--- src/rtl/fifo_arb_pkg.sv ---
// Shared types, default widths and the id-width helper for the FIFO write arbiter.
package fifo_arb_pkg;

   // Arbiter control state: waiting for a request, or holding a grant for a packet.
   typedef enum logic [0:0] {
      IDLE = 1'b0,
      BUSY = 1'b1
   } arb_state_t;

   localparam int DEF_SRC_W  = 8;
   localparam int DEF_DST_W  = 8;
   localparam int DEF_DATA_W = 32;

   // Number of bits needed to index n items (bounded loop so it elaborates as a constant).
   function automatic int clog2(input int n);
      int w;
      w = 0;
      for (int i = 0; i < 31; i++) begin
         if ((32'sd1 <<< i) < n) begin
            w = i + 1;
         end else begin
            w = w;
         end
      end
      return w;
   endfunction

endpackage

--- src/rtl/fifo_wr_arbiter_if.sv ---
// Requester-side handshake bus and FIFO write port of the shared-FIFO write arbiter.
// The slave modport is the arbiter's view; the master modport is the requesters/FIFO side.
interface fifo_wr_arbiter_if
   import fifo_arb_pkg::*;
#(
   parameter int NREQ   = 4,
   parameter int SRC_W  = DEF_SRC_W,
   parameter int DST_W  = DEF_DST_W,
   parameter int DATA_W = DEF_DATA_W
);
   localparam int ID_W = clog2(NREQ);

   logic [NREQ-1:0]        req_valid;
   logic [NREQ-1:0]        req_last;
   logic [NREQ*SRC_W-1:0]  req_src;
   logic [NREQ*DST_W-1:0]  req_dst;
   logic [NREQ*DATA_W-1:0] req_data;
   logic [NREQ-1:0]        req_ready;
   logic                   fifo_fullp;
   logic                   fifo_writep;
   logic [SRC_W-1:0]       fifo_src;
   logic [DST_W-1:0]       fifo_dst;
   logic [DATA_W-1:0]      fifo_data;
   logic                   grant_vld;
   logic [ID_W-1:0]        grant_id;
   logic                   err_timeout;

   modport slave (
      input  req_valid, req_last, req_src, req_dst, req_data, fifo_fullp,
      output req_ready, fifo_writep, fifo_src, fifo_dst, fifo_data,
             grant_vld, grant_id, err_timeout
   );

   modport master (
      output req_valid, req_last, req_src, req_dst, req_data, fifo_fullp,
      input  req_ready, fifo_writep, fifo_src, fifo_dst, fifo_data,
             grant_vld, grant_id, err_timeout
   );

endinterface

--- src/rtl/fifo_wr_arbiter_rr_pick.sv ---
// Rotating-priority encoder: first set request bit at or above 'start', wrapping modulo NREQ.
module rr_pick #(
   parameter int NREQ = 4,
   parameter int ID_W = 2
) (
   input  logic [NREQ-1:0] req,
   input  logic [ID_W-1:0] start,
   output logic            any,
   output logic [ID_W-1:0] idx
);
   // One extra bit so start+offset never overflows before the modulo fold.
   localparam int            PW     = ID_W + 1;
   localparam logic [PW-1:0] NREQ_P = PW'(NREQ);

   logic [PW-1:0] pos_s;

   // Scan offsets from farthest to nearest so the nearest set bit is the one that sticks.
   always_comb begin
      any   = 1'b0;
      idx   = {ID_W{1'b0}};
      pos_s = {PW{1'b0}};
      for (int k = NREQ - 1; k >= 0; k--) begin
         pos_s = {1'b0, start} + PW'(k);
         if (pos_s >= NREQ_P) begin
            pos_s = pos_s - NREQ_P;
         end else begin
            pos_s = pos_s;
         end
         if (req[pos_s[ID_W-1:0]]) begin
            any = 1'b1;
            idx = pos_s[ID_W-1:0];
         end else begin
            any = any;
         end
      end
   end

endmodule

--- src/rtl/fifo_wr_arbiter.sv ---
// Round-robin write arbiter sharing one packet FIFO among NREQ requesters.
// A grant is held for a whole packet (up to the 'last' beat); a watchdog
// reclaims the grant when the owner goes quiet for TIMEOUT cycles mid-packet.
module fifo_wr_arbiter
   import fifo_arb_pkg::*;
#(
   parameter int NREQ    = 4,
   parameter int SRC_W   = DEF_SRC_W,
   parameter int DST_W   = DEF_DST_W,
   parameter int DATA_W  = DEF_DATA_W,
   parameter int TIMEOUT = 16
) (
   input  logic             clk,
   input  logic             rstp,
   fifo_wr_arbiter_if.slave bus
);
   localparam int              ID_W     = clog2(NREQ);
   localparam logic [7:0]      TMO_LAST = 8'(TIMEOUT - 1);
   localparam logic [ID_W-1:0] LAST_ID  = ID_W'(NREQ - 1);
   localparam logic [ID_W-1:0] ONE_ID   = ID_W'(1);

   arb_state_t      state_r, state_s;
   logic [ID_W-1:0] rr_ptr_r, rr_ptr_s;
   logic [ID_W-1:0] grant_id_r, grant_id_s;
   logic [7:0]      idle_cnt_r, idle_cnt_s;

   logic            pick_any_s;
   logic [ID_W-1:0] pick_idx_s;
   logic            own_valid_s;
   logic            own_last_s;
   logic            accept_s;
   logic [ID_W-1:0] next_ptr_s;

   logic [NREQ-1:0]   ready_s;
   logic              writep_s;
   logic              err_s;
   logic [SRC_W-1:0]  src_s;
   logic [DST_W-1:0]  dst_s;
   logic [DATA_W-1:0] data_s;

   rr_pick #(
      .NREQ (NREQ),
      .ID_W (ID_W)
   ) u_rr_pick (
      .req   (bus.req_valid),
      .start (rr_ptr_r),
      .any   (pick_any_s),
      .idx   (pick_idx_s)
   );

   // Owner's handshake bits and the pointer that follows it once its grant ends.
   assign own_valid_s = bus.req_valid[grant_id_r];
   assign own_last_s  = bus.req_last[grant_id_r];
   assign accept_s    = (state_r == BUSY) && own_valid_s && !bus.fifo_fullp;
   assign next_ptr_s  = (grant_id_r == LAST_ID) ? {ID_W{1'b0}} : (grant_id_r + ONE_ID);

   // Control registers: FSM state, round-robin pointer, granted id and watchdog count.
   always_ff @(posedge clk or posedge rstp) begin
      if (rstp) begin
         state_r    <= IDLE;
         rr_ptr_r   <= {ID_W{1'b0}};
         grant_id_r <= {ID_W{1'b0}};
         idle_cnt_r <= 8'd0;
      end else begin
         state_r    <= state_s;
         rr_ptr_r   <= rr_ptr_s;
         grant_id_r <= grant_id_s;
         idle_cnt_r <= idle_cnt_s;
      end
   end

   // Next-state logic plus the combinational ready/write/timeout strobes.
   always_comb begin
      state_s    = state_r;
      rr_ptr_s   = rr_ptr_r;
      grant_id_s = grant_id_r;
      idle_cnt_s = idle_cnt_r;
      ready_s    = {NREQ{1'b0}};
      writep_s   = 1'b0;
      err_s      = 1'b0;
      case (state_r)
         IDLE: begin
            if (pick_any_s) begin
               grant_id_s = pick_idx_s;
               idle_cnt_s = 8'd0;
               state_s    = BUSY;
            end else begin
               state_s    = IDLE;
            end
         end
         BUSY: begin
            ready_s[grant_id_r] = !bus.fifo_fullp;
            writep_s            = accept_s;
            if (accept_s) begin
               if (own_last_s) begin
                  state_s  = IDLE;
                  rr_ptr_s = next_ptr_s;
               end else begin
                  idle_cnt_s = 8'd0;
               end
            end else if (!own_valid_s) begin
               // Only a silent owner ages the watchdog; a full-FIFO stall does not.
               if (idle_cnt_r == TMO_LAST) begin
                  err_s    = 1'b1;
                  state_s  = IDLE;
                  rr_ptr_s = next_ptr_s;
               end else begin
                  idle_cnt_s = idle_cnt_r + 8'd1;
               end
            end else begin
               idle_cnt_s = idle_cnt_r;
            end
         end
         default: begin
            state_s = IDLE;
         end
      endcase
   end

   // Field mux toward the FIFO: follows the owner while busy, forced to zero when idle.
   always_comb begin
      src_s  = {SRC_W{1'b0}};
      dst_s  = {DST_W{1'b0}};
      data_s = {DATA_W{1'b0}};
      if (state_r == BUSY) begin
         for (int i = 0; i < NREQ; i++) begin
            if (grant_id_r == ID_W'(i)) begin
               src_s  = bus.req_src[i*SRC_W +: SRC_W];
               dst_s  = bus.req_dst[i*DST_W +: DST_W];
               data_s = bus.req_data[i*DATA_W +: DATA_W];
            end else begin
               src_s  = src_s;
            end
         end
      end else begin
         src_s  = {SRC_W{1'b0}};
      end
   end

   assign bus.req_ready   = ready_s;
   assign bus.fifo_writep = writep_s;
   assign bus.fifo_src    = src_s;
   assign bus.fifo_dst    = dst_s;
   assign bus.fifo_data   = data_s;
   assign bus.grant_vld   = (state_r == BUSY);
   assign bus.grant_id    = grant_id_r;
   assign bus.err_timeout = err_s;

endmodule

--- src/flat_wrapper.sv ---
// flat-port wrapper written by rule: the top's interface ports become plain ports
module fifo_wr_arbiter_flat import fifo_arb_pkg::*;
#(
   parameter int NREQ    = 4,
   parameter int SRC_W   = DEF_SRC_W,
   parameter int DST_W   = DEF_DST_W,
   parameter int DATA_W  = DEF_DATA_W,
   parameter int TIMEOUT = 16
)
  (clk, rstp, bus_req_valid, bus_req_last, bus_req_src, bus_req_dst, bus_req_data, bus_fifo_fullp, bus_req_ready, bus_fifo_writep, bus_fifo_src, bus_fifo_dst, bus_fifo_data, bus_grant_vld, bus_grant_id, bus_err_timeout);
  fifo_wr_arbiter_if #(.NREQ(NREQ), .SRC_W(SRC_W), .DST_W(DST_W), .DATA_W(DATA_W)) bus_i ();
  input  logic clk;
  input  logic rstp;
  input wire logic [$bits(bus_i.req_valid)-1:0] bus_req_valid;
  input wire logic [$bits(bus_i.req_last)-1:0] bus_req_last;
  input wire logic [$bits(bus_i.req_src)-1:0] bus_req_src;
  input wire logic [$bits(bus_i.req_dst)-1:0] bus_req_dst;
  input wire logic [$bits(bus_i.req_data)-1:0] bus_req_data;
  input wire logic [$bits(bus_i.fifo_fullp)-1:0] bus_fifo_fullp;
  output wire logic [$bits(bus_i.req_ready)-1:0] bus_req_ready;
  output wire logic [$bits(bus_i.fifo_writep)-1:0] bus_fifo_writep;
  output wire logic [$bits(bus_i.fifo_src)-1:0] bus_fifo_src;
  output wire logic [$bits(bus_i.fifo_dst)-1:0] bus_fifo_dst;
  output wire logic [$bits(bus_i.fifo_data)-1:0] bus_fifo_data;
  output wire logic [$bits(bus_i.grant_vld)-1:0] bus_grant_vld;
  output wire logic [$bits(bus_i.grant_id)-1:0] bus_grant_id;
  output wire logic [$bits(bus_i.err_timeout)-1:0] bus_err_timeout;
  assign bus_i.req_valid = bus_req_valid;
  assign bus_i.req_last = bus_req_last;
  assign bus_i.req_src = bus_req_src;
  assign bus_i.req_dst = bus_req_dst;
  assign bus_i.req_data = bus_req_data;
  assign bus_i.fifo_fullp = bus_fifo_fullp;
  assign bus_req_ready = bus_i.req_ready;
  assign bus_fifo_writep = bus_i.fifo_writep;
  assign bus_fifo_src = bus_i.fifo_src;
  assign bus_fifo_dst = bus_i.fifo_dst;
  assign bus_fifo_data = bus_i.fifo_data;
  assign bus_grant_vld = bus_i.grant_vld;
  assign bus_grant_id = bus_i.grant_id;
  assign bus_err_timeout = bus_i.err_timeout;
  fifo_wr_arbiter #(.NREQ(NREQ), .SRC_W(SRC_W), .DST_W(DST_W), .DATA_W(DATA_W), .TIMEOUT(TIMEOUT)) u_core (.clk(clk), .rstp(rstp), .bus(bus_i));
endmodule
--- config.mk ---
export PLATFORM = ihp-sg13g2
export DESIGN_NAME = fifo_wr_arbiter_flat
export DESIGN_NICKNAME = d
export VERILOG_FILES = /design/src/rtl/fifo_arb_pkg.sv /design/src/rtl/fifo_wr_arbiter_if.sv /design/src/rtl/fifo_wr_arbiter_rr_pick.sv /design/src/rtl/fifo_wr_arbiter.sv /design/src/flat_wrapper.sv
export SDC_FILE = /design/constraint.sdc
export NUM_CORES = 1
export LEC_CHECK = 0
export CAP_MARGIN = 40
export CORE_UTILIZATION = 33
export CTS_CLUSTER_SIZE = 4
export DETAILED_ROUTE_END_ITERATION = 8
export DONT_BUFFER_PORTS = 1
export SLEW_MARGIN = 20
export SYNTH_ARGS = -nofsm -noshare
export SYNTH_HDL_FRONTEND = slang
export SYNTH_SLANG_ARGS = --single-unit
--- constraint.sdc ---
create_clock -name clk -period 1.4 [get_ports clk]
set_clock_uncertainty 0.05 [all_clocks]
set_input_delay 0.21 -clock clk [delete_from_list [all_inputs] [get_ports clk]]
set_output_delay 0.21 -clock clk [all_outputs]
set_load 0.02 [all_outputs]
# == Word-level counts from Yosys, hierarchy flattened ==
# Cells that the tools add are included.
# totals
romBits,0
latch_bits,0
in_bits,203
output_inout_bits,57
ramBits,0
mem_count,0
wordCells,108
regBits,13
# classes
reduce_logical,9
n_mul,0
muxes,64
addsub,9
bitwise_logic,2
magnitude_cmp,10
div_mod_pow,0
n_shift,0
eq_ne,10
# op_table
operator,count
32-bit 2-to-1 mux,5
8-bit 2-to-1 mux,15
2-bit 2-to-1 mux,13
1-bit 2-to-1 mux,21
8-bit case mux with 2 select lines,1
"2-bit by 3-bit < comparator with 1-bit output, second input constant",5
1-bit binary-select mux with 2-bit select,6
"3-bit >= comparator, second input constant",3
"3-bit != test, second input constant",3
"8-bit by 1-bit adder with 8-bit output, second input constant",1
"8-bit by 4-bit equality test with 1-bit output, second input constant",1
4-bit AND reduction,2
"2-bit by 1-bit subtractor with 2-bit output, second input constant",4
"2-bit by 2-bit adder with 3-bit output, second input constant",2
4-bit AND,1
"2-bit equality test, second input constant",2
4-bit 2-to-1 mux,1
"2-bit by 1-bit != test with 1-bit output, second input constant",2
"2-bit by 1-bit adder with 3-bit output, second input constant",1
"2-bit by 3-bit >= comparator with 1-bit output, second input constant",1
1-bit logical AND,3
"2-bit by 1-bit adder with 2-bit output, second input constant",1
1-bit demux with 2-bit select,1
"2-bit by 1-bit equality test with 1-bit output, second input constant",1
other kinds (8),8

# == Longest topological paths before layout ==
# Gate-level depths: netlist (run 1).
# logic_depth
word_depth,11
depth_mapped,7
mapped_depth_nobuf,5

# == By module ==
# Synthesis (run 1) repeated with hierarchy kept, for this count alone.
# unflattened
hier_cells,224
hier_area_um2,4104.1
# by_module_without_submodules
mod,seq_area_each_um2,area_each_um2,n_inst,cells_each
fifo_wr_arbiter,636.9,3969.8,1,211
rr_pick,0.0,134.3,1,13

# == Least setup slack after synthesis (run 1) ==
# OpenSTA, ideal clock, no wires.
# synth_path
kind,reg2reg
start,reg u_core.grant_id_r[0] (netlist: u_core.bus.grant_id[0])
end,reg u_core.rr_ptr_r[1]
arrival_ns,1.144
n_path_buf,0
stages_incl_launch_ff,6
path_slack_ns,0.088
t_required_ns,1.232
synth_period_minus_slack_ns,1.312
setup_time_ns,0.118
path_cell_list,dfrbpq_1 -> mux2_1 -> mux2_2 -> nor4_2 -> nor2b_2 -> mux2_1
# synth_between
elab_chain_len,6
word_cells_on_any_way,17
cone_classes,add/sub: 1; eq/ne: 3; mux: 9; reduce/logical: 4
# synth_rtl
item,line,rtl
"start, declared",fifo_wr_arbiter.sv:24,"logic [ID_W-1:0] grant_id_r, grant_id_s;"
"start signal, assigned",fifo_wr_arbiter.sv:62,grant_id_r <= {ID_W{1'b0}};
"start signal, assigned",fifo_wr_arbiter.sv:67,grant_id_r <= grant_id_s;
1-bit binary-select mux with 2-bit select,fifo_wr_arbiter.sv:52,assign own_valid_s = bus.req_valid[grant_id_r];
1-bit 2-to-1 mux (implied by the code),fifo_wr_arbiter.sv:52,
1-bit logical AND (2 in a row),fifo_wr_arbiter.sv:54,assign accept_s = (state_r == BUSY) && own_valid_s && !bus.fifo_fullp;
2-bit by 1-bit != test with 1-bit output (no source line) (tied with other cells),-,
4-bit AND reduction (no source line),-,
"end signal, assigned",fifo_wr_arbiter.sv:61,rr_ptr_r <= {ID_W{1'b0}};
"end signal, assigned",fifo_wr_arbiter.sv:66,rr_ptr_r <= rr_ptr_s;
"end, declared",fifo_wr_arbiter.sv:23,"logic [ID_W-1:0] rr_ptr_r, rr_ptr_s;"
# Several ways; a longest one is shown, not always the timed one. The select of a mux whose other input is x is not followed.
# A chain may end at the register's enable or synchronous reset.

# == Worst setup path in the final report (run 1) ==
# layout_path
start,reg u_core.grant_id_r[0] (netlist: u_core.bus.grant_id[0])
end,reg u_core.idle_cnt_r[0]
# layout_between
elab_chain_len,6
word_cells_on_any_way,12
cone_classes,eq/ne: 3; mux: 6; reduce/logical: 3
# layout_rtl
item,line,rtl
1-bit binary-select mux with 2-bit select,fifo_wr_arbiter.sv:52,
1-bit 2-to-1 mux (implied by the code),fifo_wr_arbiter.sv:52,
1-bit logical AND (2 in a row),fifo_wr_arbiter.sv:54,
3-bit != test (no source line) or 8-bit 2-to-1 mux (tied branches),-,
4-bit AND reduction (no source line) or 8-bit case mux with 2 select lines (tied branches),-,
"end signal, assigned",fifo_wr_arbiter.sv:68,idle_cnt_r <= idle_cnt_s;
"end, declared",fifo_wr_arbiter.sv:25,"logic [7:0] idle_cnt_r, idle_cnt_s;"
# Several ways; a longest one is shown, not always the timed one. The select of a mux whose other input is x is not followed.

==> impl_metrics.json, run 1 <==
{
  "portBuffers": 0,
  "hold_slack_ps": 222,
  "syn-num-nets": 425,
  "routabilityCongestion": 0.791,
  "grt_usage_pct": 8.02,
  "antenna_left": 0,
  "finalWorstSetupSlack_ps": 28.2,
  "max_stage_delay_ps": 220,
  "cap_violations": 0,
  "grt_pass1_wl_um": 18400,
  "layout-drive-gt1-share_pct": 16.1,
  "hpwl_um": 12000,
  "cp.arrival_ps": 1380,
  "taps": 0,
  "die_y_um": 145,
  "cts_max_path_buffers": 2,
  "drtIter0Drc": 155,
  "cp_slowest_cell": "dfrbpq_2",
  "place_ws_ps": 7.14,
  "crit_type": "flip-flop to flip-flop",
  "seq_area_um2": 642,
  "outcome": "complete, no violations",
  "holdBufCountCts": 0,
  "cts.htree.levels": 1,
  "power_density_mw_per_mm2": 1080,
  "insertion_delay_ps": 180,
  "initial_core_util_pct": 34.4,
  "wl_per_cell_um": 53.3,
  "cts_tree": "done",
  "placementRows": 28,
  "grt_pass1_vias": 2053,
  "nets": 453,
  "syn_inst": 222,
  "drc": 0,
  "first_pass_iters": 4,
  "synthToLayoutAreaGrowth_pct": 10.1,
  "clk_pin_slew_ps": 50,
  "relSlewSlack_pct": 88.4,
  "worst_setup_path_end_kind": "flip-flop",
  "wl_um": 13300,
  "drv_slew": 0,
  "cp_max_fo": 7,
  "route.metal3.wl_um": 5940,
  "fin_util_pct": 37.9,
  "wl_metal2_um": 7110,
  "vias": 1961,
  "synthFlopType": "dfrbpq_1",
  "coreArea_mm2": 0.0116,
  "cts_root_buffer": "buf_4",
  "syn_avg_cell_area_um2": 18.0,
  "synth_cell_type_count": 29,
  "path_cells": "mux2_1, mux2_2, buf_1, and4_1, a221oi_1, buf_1, a21oi_1",
  "cts-buffers-inserted": 3,
  "multi_input_area_mm2": 0.00314,
  "antennaDiodeCount": 0,
  "crit_top_cell": "buf_1",
  "fill_cells": 702,
  "yosysSeqAreaShare_pct": 16.0,
  "yosys_warnings": 1,
  "ys_ff_latch": 13,
  "min_path_type": "input port to flip-flop",
  "fmax_mhz": 729,
  "required_ps": 1410,
  "drv_fanout": 0,
  "cts.sinks": 13,
  "cp.buffers_inverters": 2,
  "final_hold_viol_count": 0,
  "cp-start-kind": "flip-flop",
  "syn_area_mm2": 0.00399,
  "antenna_found_initial": 0,
  "grt_max_degree": 9,
  "metal4RoutedLength_um": 204,
  "worst_slew_pin_slew_ps": 292,
  "dieArea_mm2": 0.0210,
  "setup_viol": 0,
  "place_inst": 238,
  "cpLargestDelayFamily": "multiplexers",
  "fin_crit_ps": 1370,
  "peakVddDrop_v": 0.00465,
  "viasPerCell": 7.88,
  "setup-tns-final_ps": 0,
  "grt-ovfl-total": 0,
  "p_leak_nw": 480,
  "die_x_um": 145,
  "fin_crit_sh_pct": 98.0,
  "layout.cells.non_filler": 249,
  "pin_count": 260
}
-- placed cells by master (no fill, tap or decap), drive strengths merged --
cell type | synthesis | routed
and4 | 2 | 2
nor2 | 9 | 9
and3 | 1 | 1
xor2 | 1 | 1
and2 | 50 | 50
nand3 | 6 | 6
a21oi | 9 | 9
buf | 19 | 45
nor2b | 5 | 5
nand2 | 6 | 6
mux4 | 48 | 48
a221oi | 3 | 3
nand2b | 5 | 5
nor3 | 5 | 5
o21ai | 7 | 7
or2 | 1 | 1
mux2 | 7 | 7
a22oi | 6 | 6
dfrbpq | 13 | 13
a21o | 1 | 1
nand4 | 4 | 4
inv | 12 | 13
nor4 | 2 | 2
-- through the flow --
step,cell area (um2),power (W)
finish,4390,0.00475
global route,4390,0.00502
CTS,4300,0.00467
detailed placement,4200,0.00446
global placement,4200,0.00443
floorplan,3990,0.00382
-- layer usage --
| layer | GRT usage [%] | vias up | part of all wire, % |
|---|---|---|---|
| Metal1 | - | 971 | - |
| Metal4 | 0 | 2 | 1.5 |
| Metal5 | 0 | - | 0.23 |
| Metal3 | 12.9 | 43 | 45 |
| Metal2 | 20.1 | 945 | 54 |
-- synth_stat cells, types with 3 or more instances --
master | number | area share, %
dfrbpq_1 | 13 | 16
and2_1 | 50 | 11
nor2_1 | 8 | 1.5
mux4_1 | 48 | 46
buf_2 | 8 | 1.8
nand3_1 | 6 | 1.4
buf_1 | 10 | 1.8
a22oi_1 | 6 | 1.6
nand4_1 | 4 | 1.1
mux2_1 | 6 | 2.7
nor2b_1 | 4 | 0.91
nor3_1 | 5 | 1.1
inv_1 | 12 | 1.6
o21ai_1 | 7 | 1.6
nand2_1 | 6 | 1.1
nand2b_1 | 5 | 1.1
a21oi_1 | 9 | 2.0
a221oi_1 | 3 | 1.1
-- worst reg2reg max path: cells and delay by family, from the launching register on --
kind | cells | stage delay, ps
flops | 1 | 220
buf+inv | 2 | 300
simple gates | 1 | 110
compound gates | 2 | 200
mux | 2 | 380
-- worst paths after layout --
path                            slack (ps)                endpoint                    from  cells after the start
worst min-delay path                   220  u_core.bus.grant_id[0]        bus_req_valid[1]                      3
worst max register to register          30    u_core.idle_cnt_r[0]  u_core.bus.grant_id[0]                      7
max in group asynchronous              750      u_core.rr_ptr_r[1]                    rstp                      2
worst min register to register         270      u_core.rr_ptr_r[0]      u_core.rr_ptr_r[0]                      1
worst max-delay path                    30    u_core.idle_cnt_r[0]  u_core.bus.grant_id[0]                      7
min in group asynchronous              250    u_core.idle_cnt_r[6]                    rstp                      1
-- power by group --
part | internal, W | total, W | switching, W
clock network | 0.0000813 | 0.000166 | 0.0000845
registers | 0.000688 | 0.000778 | 0.0000898
logic | 0.00206 | 0.00381 | 0.00174
-- cells by family (layout without fill, tap and decap cells) --
logic type / count (synthesis) / after routing / share of synthesized area [%]
simple gates: 96 / 96 / 22.2
mux: 55 / 55 / 49.1
buf+inv: 31 / 58 / 5.64
compound gates: 26 / 26 / 6.68
flops: 13 / 13 / 16.0
xor+xnor: 1 / 1 / 0.364
-- area by class of cell --
cell class / count / area share, %
clock buffer: 3 / 0.992
clock inverter: 1 / 0.124
inverter: 12 / 1.49
multi-input combinational: 178 / 71.6
sequential: 13 / 14.6
timing repair buffer: 42 / 11.2
-- registers in the layout, summed over array words and instances, names as in the netlist --
| register | flops |
|---|---|
| u_core.bus.grant_id | 2 |
| u_core.bus.grant_vld | 1 |
| u_core.idle_cnt_r | 8 |
| u_core.rr_ptr_r | 2 |
-- repair_timing --
action,CTS,global route
gates resized for setup,13,15
endpoints found under the setup margin,43,33
pin swaps,1,0
setup buffers,1,6
gates cloned,0,0
Note: power is estimated with default switching activity, not from simulation.
==> run 2: changes to the inputs <==
--- a/config.mk
+++ b/config.mk
@@ -10,6 +10,7 @@
 export CTS_CLUSTER_SIZE = 4
 export DETAILED_ROUTE_END_ITERATION = 8
 export DONT_BUFFER_PORTS = 1
+export PLACE_DENSITY_LB_ADDON = 0.3
 export SLEW_MARGIN = 20
 export SYNTH_ARGS = -nofsm -noshare
 export SYNTH_HDL_FRONTEND = slang
==> run 2 against run 1 <==
Net effect:
- routed wire length rose by 0.51%
- die area did not move
- utilization rose by 1.3 points
- total power rose by 3.3%
- largest cell class unchanged
- worst hold slack barely moved
- final cell count rose by 2.0%
- register-to-register slack improved by 110 ps
- clock power fell by 5%
- fmax rose by 2.9%
- highest routed layer is now Metal4
- critical endpoint is now bus_fifo_data[26]
==> impl_metrics.json, run 2 (synthesis results as in run 1) <==
{
  "required_ps": 1140,
  "setup-tns-final_ps": 0,
  "cts.htree.levels": 1,
  "wl_um": 13300,
  "cp_slowest_cell": "dfrbpq_2",
  "largest_reg_flops": 8,
  "cp.arrival_ps": 1070,
  "viasPerCell": 7.59,
  "cts_max_path_buffers": 2,
  "fill_cells": 723,
  "worst_setup_path_end_kind": "primary output",
  "cpLargestDelayFamily": "buffers and inverters",
  "p_comb_share_pct": 80.8,
  "setup_viol": 0,
  "hold_slack_ps": 222,
  "taps": 0,
  "clk_pin_slew_ps": 50,
  "synthToLayoutAreaGrowth_pct": 13.8,
  "fin_crit_ps": 1330,
  "max_stage_delay_ps": 240,
  "hpwl_um": 12100,
  "final_cell_mix": "mux4_1, and2_1, buf_1",
  "final_common_cell": "mux4_1",
  "place_inst": 247,
  "first_pass_iters": 4,
  "grt_pass1_wl_um": 18900,
  "layout.cells.non_filler": 254,
  "outcome": "complete, no violations",
  "cp-start-kind": "flip-flop",
  "wl_per_cell_um": 52.5,
  "peakVddDrop_v": 0.00585,
  "min_path_type": "input port to flip-flop",
  "insertion_delay_ps": 170,
  "cts_tree": "done",
  "rsz0062_at_grt": "false",
  "path_cells": "buf_8, buf_4, buf_2, mux4_1, and2_1",
  "antenna_found_initial": 0,
  "p_clk_share_pct": 3.2,
  "pin_count": 260,
  "fin_crit_sh_pct": 95.2,
  "worst_slew_pin_slew_ps": 284,
  "coreArea_mm2": 0.0116,
  "antennaDiodeCount": 0,
  "seq_area_um2": 642,
  "grt-ovfl-total": 0,
  "grt_usage_pct": 8.18,
  "p_leak_nw": 470,
  "routabilityCongestion": 0.766,
  "initial_core_util_pct": 34.4,
  "cp_max_fo": 8,
  "cap_violations": 0,
  "drtIter0Drc": 82,
  "portBuffers": 0,
  "drc": 0,
  "layout-drive-gt1-share_pct": 15.0,
  "cts-buffers-inserted": 3,
  "nets": 458,
  "antenna_left": 0,
  "relSlewSlack_pct": 88.7,
  "fin_util_pct": 39.2,
  "cp.buffers_inverters": 3,
  "grt_max_degree": 9,
  "p_sw_w": 0.00195,
  "die_x_um": 145,
  "cts.sinks": 13,
  "cts_root_buffer": "buf_4",
  "power_frac_seq_pct": 16.0,
  "dieArea_mm2": 0.0210,
  "die_y_um": 145,
  "internal_power_w": 0.00296,
  "fmax_mhz": 750,
  "final_hold_viol_count": 0,
  "holdBufCountCts": 0,
  "power_density_mw_per_mm2": 1080,
  "top_register": "u_core.idle_cnt_r",
  "drv_fanout": 0,
  "grt_pass1_vias": 2193,
  "switching_share_pct": 39.7,
  "multi_input_area_mm2": 0.00313,
  "drv_slew": 0,
  "crit_type": "flip-flop to primary output",
  "vias": 1929,
  "placementRows": 28
}
## run 2: cell count changes in the layout (fill, tap and decap cells not counted), sizes merged
cell and change:
buf +5
## run 2: path summary, 6_finish.rpt
path                       depth (start not counted)                   start  slack, ps                      to
hold reg to reg                                    1      u_core.rr_ptr_r[0]        270      u_core.rr_ptr_r[0]
min in group asynchronous                          1                    rstp        250    u_core.idle_cnt_r[4]
setup / recovery                                   5  u_core.bus.grant_id[0]         70       bus_fifo_data[26]
max in group asynchronous                          2                    rstp        750    u_core.idle_cnt_r[2]
hold / removal                                     3        bus_req_valid[1]        220  u_core.bus.grant_id[0]
setup reg to reg                                   7  u_core.bus.grant_id[0]        140    u_core.idle_cnt_r[4]
## run 2: power groups by stage
stage                     clock network [W]  registers [W]  logic (W)
final                              0.000157       0.000784    0.00397
after detailed placement                  0       0.000789    0.00389
after floorplan                           0       0.000762    0.00306
after global routing               0.000178       0.000804    0.00420
after global placement                    0       0.000784    0.00388
after CTS                          0.000164       0.000783    0.00395
## run 2: metrics by stage
stage / worst slack (ps) / cell area [um2] / total power [W]
after CTS: 13.5 / 4490 / 0.00489
after detailed placement: 71.0 / 4410 / 0.00468
after global routing: 3.02 / 4540 / 0.00518
after floorplan: 87.7 / 3990 / 0.00382
after global placement: 99.2 / 4410 / 0.00467
final: 67.4 / 4540 / 0.00491
## run 2: layout make-up
| type | instances | share of cell area, % |
|---|---|---|
| Multi-Input combinational cell | 178 | 69.1 |
| Timing Repair Buffer | 47 | 14.3 |
| Sequential cell | 13 | 14.2 |
| Inverter | 12 | 1.44 |
| Clock buffer | 3 | 0.960 |
| Clock inverter | 1 | 0.120 |
## run 2: worst min-delay path, cell delays in order
cell	delay, ps
inv_1	30
a21oi_1	60
mux2_1	100
## run 2: metal layers
metal   up-vias  part of all wire [%]  GRT usage [%]  wire length [um]
Metal5        -                     0              0                 0
Metal1      985                     -              -                 -
Metal2      918                    49           18.5              6500
Metal4        0                  0.63              0                84
Metal3       26                    51           14.7              6760
## run 2: what timing repair did
item | CTS | global route
resized for setup | 8 | 7
pin swaps | 0 | 1
setup endpoints to repair | 41 | 35
setup buffers | 1 | 2
endpoints found under the hold margin | 0 | 0
